===== src/rtl/instr_issue_queue_pkg.sv =====
// Shared definitions for the coprocessor instruction path: opcodes,
// the legal-opcode test and the issuer FSM state encoding.
package cop_pkg;

    typedef enum logic [3:0] {
        OP_READ  = 4'd1,
        OP_WRITE = 4'd2,
        OP_SUM   = 4'd3,
        OP_DIFF  = 4'd4,
        OP_PROD  = 4'd5,
        OP_SCALE = 4'd6,
        OP_TRANS = 4'd7,
        OP_TRACE = 4'd8,
        OP_DET2  = 4'd9,
        OP_DET3  = 4'd10,
        OP_DET4  = 4'd11,
        OP_DET5  = 4'd12
    } opcode_t;

    typedef enum logic [1:0] {
        ST_IDLE  = 2'd0,
        ST_ISSUE = 2'd1,
        ST_WAIT  = 2'd2
    } state_t;

    // Opcodes 0 and 13..15 have no meaning to the coprocessor.
    function automatic logic is_legal_op(input logic [3:0] op);
        return (op >= OP_READ) && (op <= OP_DET5);
    endfunction

endpackage


===== src/rtl/instr_issue_queue_if.sv =====
// Bus bundle between the host bridge, the issue queue and the coprocessor.
// Handshake: a host word transfers on a rising edge where host_valid and
// host_ready are both high; host_ready depends only on registered state,
// and the host keeps host_instr/host_valid stable until it sees ready.
// activate_instruction and cop_done are single-cycle pulses with no
// back-pressure; cop_data is meaningful only while cop_done is high.
interface instr_issue_queue_if;
    logic [31:0] host_instr;
    logic        host_valid;
    logic        host_ready;
    logic [31:0] instruction;
    logic        activate_instruction;
    logic        cop_done;
    logic [15:0] cop_data;
    logic [15:0] result;
    logic        result_valid;
    logic        result_ack;

    // Environment side: host bridge plus coprocessor.
    modport master (
        output host_instr, host_valid, cop_done, cop_data, result_ack,
        input  host_ready, instruction, activate_instruction, result, result_valid
    );

    // Issue queue side.
    modport slave (
        input  host_instr, host_valid, cop_done, cop_data, result_ack,
        output host_ready, instruction, activate_instruction, result, result_valid
    );
endinterface


===== src/rtl/instr_issue_queue_fifo.sv =====
// Synchronous FIFO with a combinational head (no read latency).
// Push when full and pop when empty are ignored.
module sync_fifo #(
    parameter int WIDTH = 32,
    parameter int DEPTH = 8
) (
    input  logic                     clk,
    input  logic                     rst,
    input  logic                     push,
    input  logic                     pop,
    input  logic [WIDTH-1:0]         din,
    output logic [WIDTH-1:0]         dout,
    output logic                     full,
    output logic                     empty,
    output logic [$clog2(DEPTH):0]   count
);
    localparam int AW = $clog2(DEPTH);
    localparam int CW = AW + 1;

    logic [WIDTH-1:0] mem [DEPTH];
    logic [AW-1:0]    wr_ptr;
    logic [AW-1:0]    rd_ptr;
    logic             push_ok;
    logic             pop_ok;

    assign full    = (count == CW'(DEPTH));
    assign empty   = (count == '0);
    assign push_ok = push && !full;
    assign pop_ok  = pop && !empty;
    assign dout    = mem[rd_ptr];

    // Storage write; contents need no reset since count gates visibility.
    always_ff @(posedge clk) begin
        if (push_ok) begin
            mem[wr_ptr] <= din;
        end
    end

    // Pointers wrap naturally because DEPTH is a power of two.
    always_ff @(posedge clk) begin
        if (rst) begin
            wr_ptr <= '0;
            rd_ptr <= '0;
            count  <= '0;
        end else begin
            if (push_ok) wr_ptr <= wr_ptr + AW'(1);
            if (pop_ok)  rd_ptr <= rd_ptr + AW'(1);
            case ({push_ok, pop_ok})
                2'b10:   count <= count + CW'(1);
                2'b01:   count <= count - CW'(1);
                default: count <= count;
            endcase
        end
    end
endmodule


===== src/rtl/instr_issue_queue.sv =====
// Buffers host instructions and issues them one at a time to the matrix
// coprocessor, waiting for each completion before the next issue.
module instr_issue_queue
    import cop_pkg::*;
#(
    parameter int DEPTH   = 8,
    parameter int TIMEOUT = 4096
) (
    input  logic                    clk,
    input  logic                    rst,
    instr_issue_queue_if.slave      bus,
    input  logic                    err_clr,
    output logic                    busy,
    output logic [$clog2(DEPTH):0]  count,
    output logic                    err_opcode,
    output logic                    err_timeout,
    output state_t                  fsm_state
);
    localparam int TW = $clog2(TIMEOUT);

    state_t          state;
    state_t          state_next;
    logic [31:0]     head;
    logic            full;
    logic            empty;
    logic            pop;
    logic            load;
    logic            opc_bad;
    logic            done_hit;
    logic            timeout_hit;
    logic [3:0]      opc_r;
    logic [TW-1:0]   timer;

    sync_fifo #(.WIDTH(32), .DEPTH(DEPTH)) u_fifo (
        .clk   (clk),
        .rst   (rst),
        .push  (bus.host_valid),
        .pop   (pop),
        .din   (bus.host_instr),
        .dout  (head),
        .full  (full),
        .empty (empty),
        .count (count)
    );

    // Ready comes from registered occupancy only, so a same-cycle pop
    // never opens a slot for the host.
    assign bus.host_ready = !full;
    assign busy           = (state != ST_IDLE) || !empty;
    assign fsm_state      = state;

    // FSM state register.
    always_ff @(posedge clk) begin
        if (rst) state <= ST_IDLE;
        else     state <= state_next;
    end

    // Next-state and pop decision; illegal heads are dropped in IDLE.
    always_comb begin
        state_next  = state;
        pop         = 1'b0;
        load        = 1'b0;
        opc_bad     = 1'b0;
        done_hit    = 1'b0;
        timeout_hit = 1'b0;
        case (state)
            ST_IDLE: begin
                if (!empty) begin
                    pop = 1'b1;
                    if (is_legal_op(head[3:0])) begin
                        load       = 1'b1;
                        state_next = ST_ISSUE;
                    end else begin
                        opc_bad = 1'b1;
                    end
                end
            end
            ST_ISSUE: state_next = ST_WAIT;
            ST_WAIT: begin
                if (bus.cop_done) begin
                    done_hit   = 1'b1;
                    state_next = ST_IDLE;
                end else if (timer == TW'(TIMEOUT - 1)) begin
                    timeout_hit = 1'b1;
                    state_next  = ST_IDLE;
                end
            end
            default: state_next = ST_IDLE;
        endcase
    end

    // Issue registers: the pulse is registered out of ISSUE, so it is
    // high during the first WAIT cycle and the timer starts from zero then.
    always_ff @(posedge clk) begin
        if (rst) begin
            bus.instruction          <= '0;
            bus.activate_instruction <= 1'b0;
            opc_r                    <= '0;
            timer                    <= '0;
        end else begin
            bus.activate_instruction <= (state == ST_ISSUE);
            if (load) begin
                bus.instruction <= head;
                opc_r           <= head[3:0];
            end
            if (state == ST_ISSUE)     timer <= '0;
            else if (state == ST_WAIT) timer <= timer + TW'(1);
        end
    end

    // READ data capture; a completion beats a coincident acknowledge.
    always_ff @(posedge clk) begin
        if (rst) begin
            bus.result       <= '0;
            bus.result_valid <= 1'b0;
        end else if (done_hit && (opc_r == OP_READ)) begin
            bus.result       <= bus.cop_data;
            bus.result_valid <= 1'b1;
        end else if (bus.result_ack) begin
            bus.result_valid <= 1'b0;
        end
    end

    // Sticky error flags; a new error beats a coincident clear.
    always_ff @(posedge clk) begin
        if (rst) begin
            err_opcode  <= 1'b0;
            err_timeout <= 1'b0;
        end else begin
            if (opc_bad)      err_opcode <= 1'b1;
            else if (err_clr) err_opcode <= 1'b0;
            if (timeout_hit)  err_timeout <= 1'b1;
            else if (err_clr) err_timeout <= 1'b0;
        end
    end
endmodule


===== src/flat_wrapper.sv =====
// flat-port wrapper written by rule: the top's interface ports become plain ports
module instr_issue_queue_flat import cop_pkg::*;
#(
    parameter int DEPTH   = 8,
    parameter int TIMEOUT = 4096
)
  (clk, rst, err_clr, busy, count, err_opcode, err_timeout, fsm_state, bus_host_instr, bus_host_valid, bus_cop_done, bus_cop_data, bus_result_ack, bus_host_ready, bus_instruction, bus_activate_instruction, bus_result, bus_result_valid);
  instr_issue_queue_if bus_i ();
  input  logic clk;
  input  logic rst;
  input  logic err_clr;
  output logic busy;
  output logic [$clog2(DEPTH):0] count;
  output logic err_opcode;
  output logic err_timeout;
  output state_t fsm_state;
  input wire logic [$bits(bus_i.host_instr)-1:0] bus_host_instr;
  input wire logic [$bits(bus_i.host_valid)-1:0] bus_host_valid;
  input wire logic [$bits(bus_i.cop_done)-1:0] bus_cop_done;
  input wire logic [$bits(bus_i.cop_data)-1:0] bus_cop_data;
  input wire logic [$bits(bus_i.result_ack)-1:0] bus_result_ack;
  output wire logic [$bits(bus_i.host_ready)-1:0] bus_host_ready;
  output wire logic [$bits(bus_i.instruction)-1:0] bus_instruction;
  output wire logic [$bits(bus_i.activate_instruction)-1:0] bus_activate_instruction;
  output wire logic [$bits(bus_i.result)-1:0] bus_result;
  output wire logic [$bits(bus_i.result_valid)-1:0] bus_result_valid;
  assign bus_i.host_instr = bus_host_instr;
  assign bus_i.host_valid = bus_host_valid;
  assign bus_i.cop_done = bus_cop_done;
  assign bus_i.cop_data = bus_cop_data;
  assign bus_i.result_ack = bus_result_ack;
  assign bus_host_ready = bus_i.host_ready;
  assign bus_instruction = bus_i.instruction;
  assign bus_activate_instruction = bus_i.activate_instruction;
  assign bus_result = bus_i.result;
  assign bus_result_valid = bus_i.result_valid;
  instr_issue_queue #(.DEPTH(DEPTH), .TIMEOUT(TIMEOUT)) u_core (.clk(clk), .rst(rst), .bus(bus_i), .err_clr(err_clr), .busy(busy), .count(count), .err_opcode(err_opcode), .err_timeout(err_timeout), .fsm_state(fsm_state));
endmodule

===== config.mk =====
export PLATFORM = ihp-sg13g2
export DESIGN_NAME = instr_issue_queue_flat
export DESIGN_NICKNAME = d
export VERILOG_FILES = /design/src/rtl/instr_issue_queue_pkg.sv /design/src/rtl/instr_issue_queue_if.sv /design/src/rtl/instr_issue_queue_fifo.sv /design/src/rtl/instr_issue_queue.sv /design/src/flat_wrapper.sv
export SDC_FILE = /design/constraint.sdc
export NUM_CORES = 1
export LEC_CHECK = 0
export BUFFER_PORTS_ARGS = -buffer_cell sg13g2_buf_2
export CAP_MARGIN = 20
export CORE_UTILIZATION = 40
export CTS_CLUSTER_SIZE = 4
export DETAILED_ROUTE_END_ITERATION = 7
export PLACE_DENSITY_LB_ADDON = 0.1
export SYNTH_ARGS = -nofsm -noshare
export SYNTH_HDL_FRONTEND = slang
export SYNTH_SLANG_ARGS = --single-unit

===== constraint.sdc =====
create_clock -name clk -period 1.7 [get_ports clk]
set_input_delay 0.34 -clock clk [delete_from_list [all_inputs] [get_ports clk]]
set_output_delay 0.34 -clock clk [all_outputs]
set_load 0.05 [all_outputs]

==> flow_summary_export.csv <==
group,metric,value,unit
global_route,grt_usage,0.07165,
clock_tree,cts_root_buffer,"buf_8",
die,num_rows,69,
worst_setup_path,crit_chain,"buf_8, buf_16, mux4_1, mux2_1, and2_1, a221oi_1, buf_2, buf_8, buf_2, a21oi_1, nor2b_1",
die,start_util,0.4062,
worst_setup_path,arrival,1.93,ns
yosys,synth_top_cells_by_count,"335 x dfrbpq_1, 262 x mux2_1, 64 x mux4_1",
timing,worst_slew_pin_slew,0.4366,ns
yosys,synth_area_leaders,"dfrbpq_1 59%, mux2_1 17%, mux4_1 8.7%, a21oi_1 1.7%, buf_1 1.6%",
die,dieArea,0.08951,mm²
timing,drv_slew,0,
worst_setup_path,worst_path_max_delay_cell,"mux4_1",
timing,hold_viol,0,
power,peakVddDrop,11.03,mV
placement,gp_congestion,0.4790,
job,maxCapViolCount,0,
power,p_leak,2.318,µW
placement,dpl_cell_area,0.03139,mm²
yosys,ys_warn_count,1,
worst_setup_path,reg2reg_slack,0.07,ns
finish,area_growth,31.54,%
worst_setup_path,critical_path.top_delay_family,"buffers and inverters",
global_route,grt_pass1_wl,74.37,mm
route,wl_metal3,22.94,mm
yosys,seq_area_frac_synth,0.5878,
finish,drive_above_1_share,0.1852,
clock_tree,cts_buffer_depth,3,
worst_setup_path,end_kind,"flip-flop",
hold_path,hp-start,"bus_cop_data[15]",
clock_tree,cts_made_buffers,101,
hold_path,holdCritPathClass,"primary input to flip-flop",
worst_setup_path,path_class,"flip-flop to flip-flop",
route,drt-initial-drc-count,312,
timing,tns,0,ns
route,avgViaCountPerCell,5.486,
hold_path,holdPathEnd,"u_core.bus.result[15]",
global_route,grt_overflow,0,
clock_tree,cts_tree,"built",
clock_tree,cts-hold-fix-buffers,0,
yosys,ys.flop_type,"dfrbpq_1",
die,dieHeight,299.2,µm
finish,final_cell_area,0.03672,mm²
placement,port_buffers,113,
route,metal2_length,25.13,mm
placement,dp_hpwl,35.29,mm
hold_path,whs_path_depth,3,
route,ant_nets,0,
worst_setup_path,crit_path_max_incr_delay,0.22,ns
worst_setup_path,cp-start-kind,"flip-flop",
timing,grt_setup_unrepaired,"true",
route,first_pass_iters,5,
route,top_layer,"Metal4",
worst_setup_path,reg2reg_to,"u_core.bus.instruction[21]",
worst_setup_path,cp_max_fo,7,
finish,nets,1717,
route,remaining_drc_errors,0,
yosys,netlist.area_leader.share,0.5878,
die,pin_count,114,
yosys,yosysMostFrequentCell,"dfrbpq_1",
timing,setup_viol,0,
yosys,syn_avg_cell_area,25.29,µm²
power,power.density,895.4,mW/mm²
route,wl,48.28,mm
die,design.core.area,0.06873,mm²
global_route,grt_max_degree,17,
worst_setup_path,cp.required,1.99,ns
yosys,synth-seq-cells,335,
timing,slew_headroom,0.8259,
timing,fmax,0.6127,GHz
worst_setup_path,crit_buf_inv,5,
global_route,grt_pass1_vias,10230,
timing,fin_skew,0.005725,ns
timing,drv_fanout,1,
route,routedWlPerCell,28.84,µm
yosys,synth_top_cell_by_area,"dfrbpq_1",
timing,period_needed,1.632,ns
yosys,syn-cell-area,0.02792,mm²
global_route,grt_antenna_before_repair,0,
yosys,synth.distinct_cells,34,
yosys,synthCells,1104,
timing,layout_worst_path_cycle_share,0.9601,
outcome,status,"finished with violations",
route,via_count,9183,
worst_setup_path,reg2reg_depth,11,
outcome,violations,"max-fanout violations",
finish,diodes,0,
clock_tree,clk_latency,0.41,ns
finish,final_util,0.5343,
route,dr_wl_metal4,206,µm
power,totalPowerFinal,32880,µW
clock_tree,clock-sinks,335,
die,taps,0,
finish,fillerInstances,3544,
die,chipWidth,299.2,µm
clock_tree,clk_transition_reported_paths,0.02,ns
clock_tree,cts_max_level,4,
cells in the final DEF (no fill, tap or decap), drive strengths merged, types with 2 or more instances in the layout:
cell type / Yosys / layout
buf: 114 / 349
tiehi: 1 / 335
dfrbpq: 335 / 335
mux2: 264 / 264
mux4: 64 / 64
nor2: 60 / 60
a21oi: 52 / 52
nand2: 43 / 43
nor2b: 38 / 38
nand2b: 34 / 34
o21ai: 30 / 30
xnor2: 13 / 13
inv: 8 / 9
nand3: 9 / 9
nor3: 9 / 9
xor2: 7 / 7
nand4: 6 / 6
or2: 4 / 4
a21o: 3 / 3
nor4: 3 / 3
a22oi: 2 / 2
metrics by stage:
stage | setup slack (ns) | std cells | hold slack, ns
after global routing | -0.03051 | 1674 | 0.05552
after floorplan | 0.1595 | 1438 | 0.2777
after CTS | 0.003605 | 1670 | 0.05037
after detailed placement | -0.008609 | 1555 | 0.2915
final | 0.06779 | 1674 | 0.1020
after global placement | 0.03225 | 1555 | 0.2848
flip-flops by register name, indices dropped and copies added, names as in the netlist, 2 cells and up, named ones only:
signal,count
u_core.timer,12
u_core.u_fifo.count,4
u_core.bus.result,16
u_core.u_fifo.rd_ptr,3
u_core.bus.instruction,29
u_core.opc_r,3
u_core.fsm_state,2
u_core.u_fifo.mem,256
u_core.u_fifo.wr_ptr,3
how the worst max path moves through the flow:
stage / slack (ns) / endpoint / startpoint / cells past startpoint
2_1_floorplan: 0.16 / u_core.u_fifo.mem[0][0] / u_core.u_fifo.count[0] / 9
3_3_place_gp: 0.03 / u_core.bus.instruction[3] / flip-flop / 10
3_5_place_dp: -0.009 / u_core.bus.instruction[10] / flip-flop / 11
4_1_cts: 0.004 / u_core.bus.instruction[18] / flip-flop / 11
5_1_grt: -0.03 / u_core.bus.instruction[18] / flip-flop / 11
6_report: 0.07 / u_core.bus.instruction[21] / flip-flop / 11
worst register-to-register path: stages (launching register included):
cell and delay (ns):
dfrbpq_2 0.19, buf_8 0.10, buf_16 0.08, mux4_1 0.22, mux2_1 0.15, and2_1 0.10, a221oi_1 0.19, buf_2 0.17
buf_8 0.11, buf_2 0.08, a21oi_1 0.06, nor2b_1 0.08
kinds of logic after synthesis:
| logic type | count (synthesis) | share of synthesized area |
|---|---|---|
| flops | 335 | 0.5878 |
| mux | 328 | 0.2591 |
| simple gates | 210 | 0.06480 |
| buf+inv | 122 | 0.04835 |
| compound gates | 88 | 0.02931 |
| xor+xnor | 20 | 0.01040 |
| other cells | 1 | 0.0002600 |
repair_timing:
action	in CTS	in global routing
endpoints found under the hold margin	0	0
pin swaps	0	2
setup buffers	1	4
endpoints found under the setup margin	15	53
resized for setup	4	26
layer usage:
layer,vias to the layer above,track usage
Metal2,4106,0.1650
Metal5,-,0
Metal1,5047,-
Metal4,0,0
Metal3,30,0.1249
cell type report:
class | instances | area, µm² | share of cell area
clock buffers | 113 | 5104 | 0.1390
clock inverters | 1 | 5.443 | 0.0001482
inverters | 8 | 43.55 | 0.001186
multi-input cells | 646 | 10170 | 0.2770
flip-flops and latches | 335 | 16410 | 0.4469
tie cells | 335 | 2431 | 0.06621
repair buffers | 236 | 2553 | 0.06952
power by group:
| group | switching, µW | internal, µW | total (µW) |
|---|---|---|---|
| Sequential | 713 | 13500 | 14200 |
| Clock | 3290 | 9560 | 12800 |
| Combinational | 2650 | 3220 | 5870 |
Power figures use the tool's default switching activity.
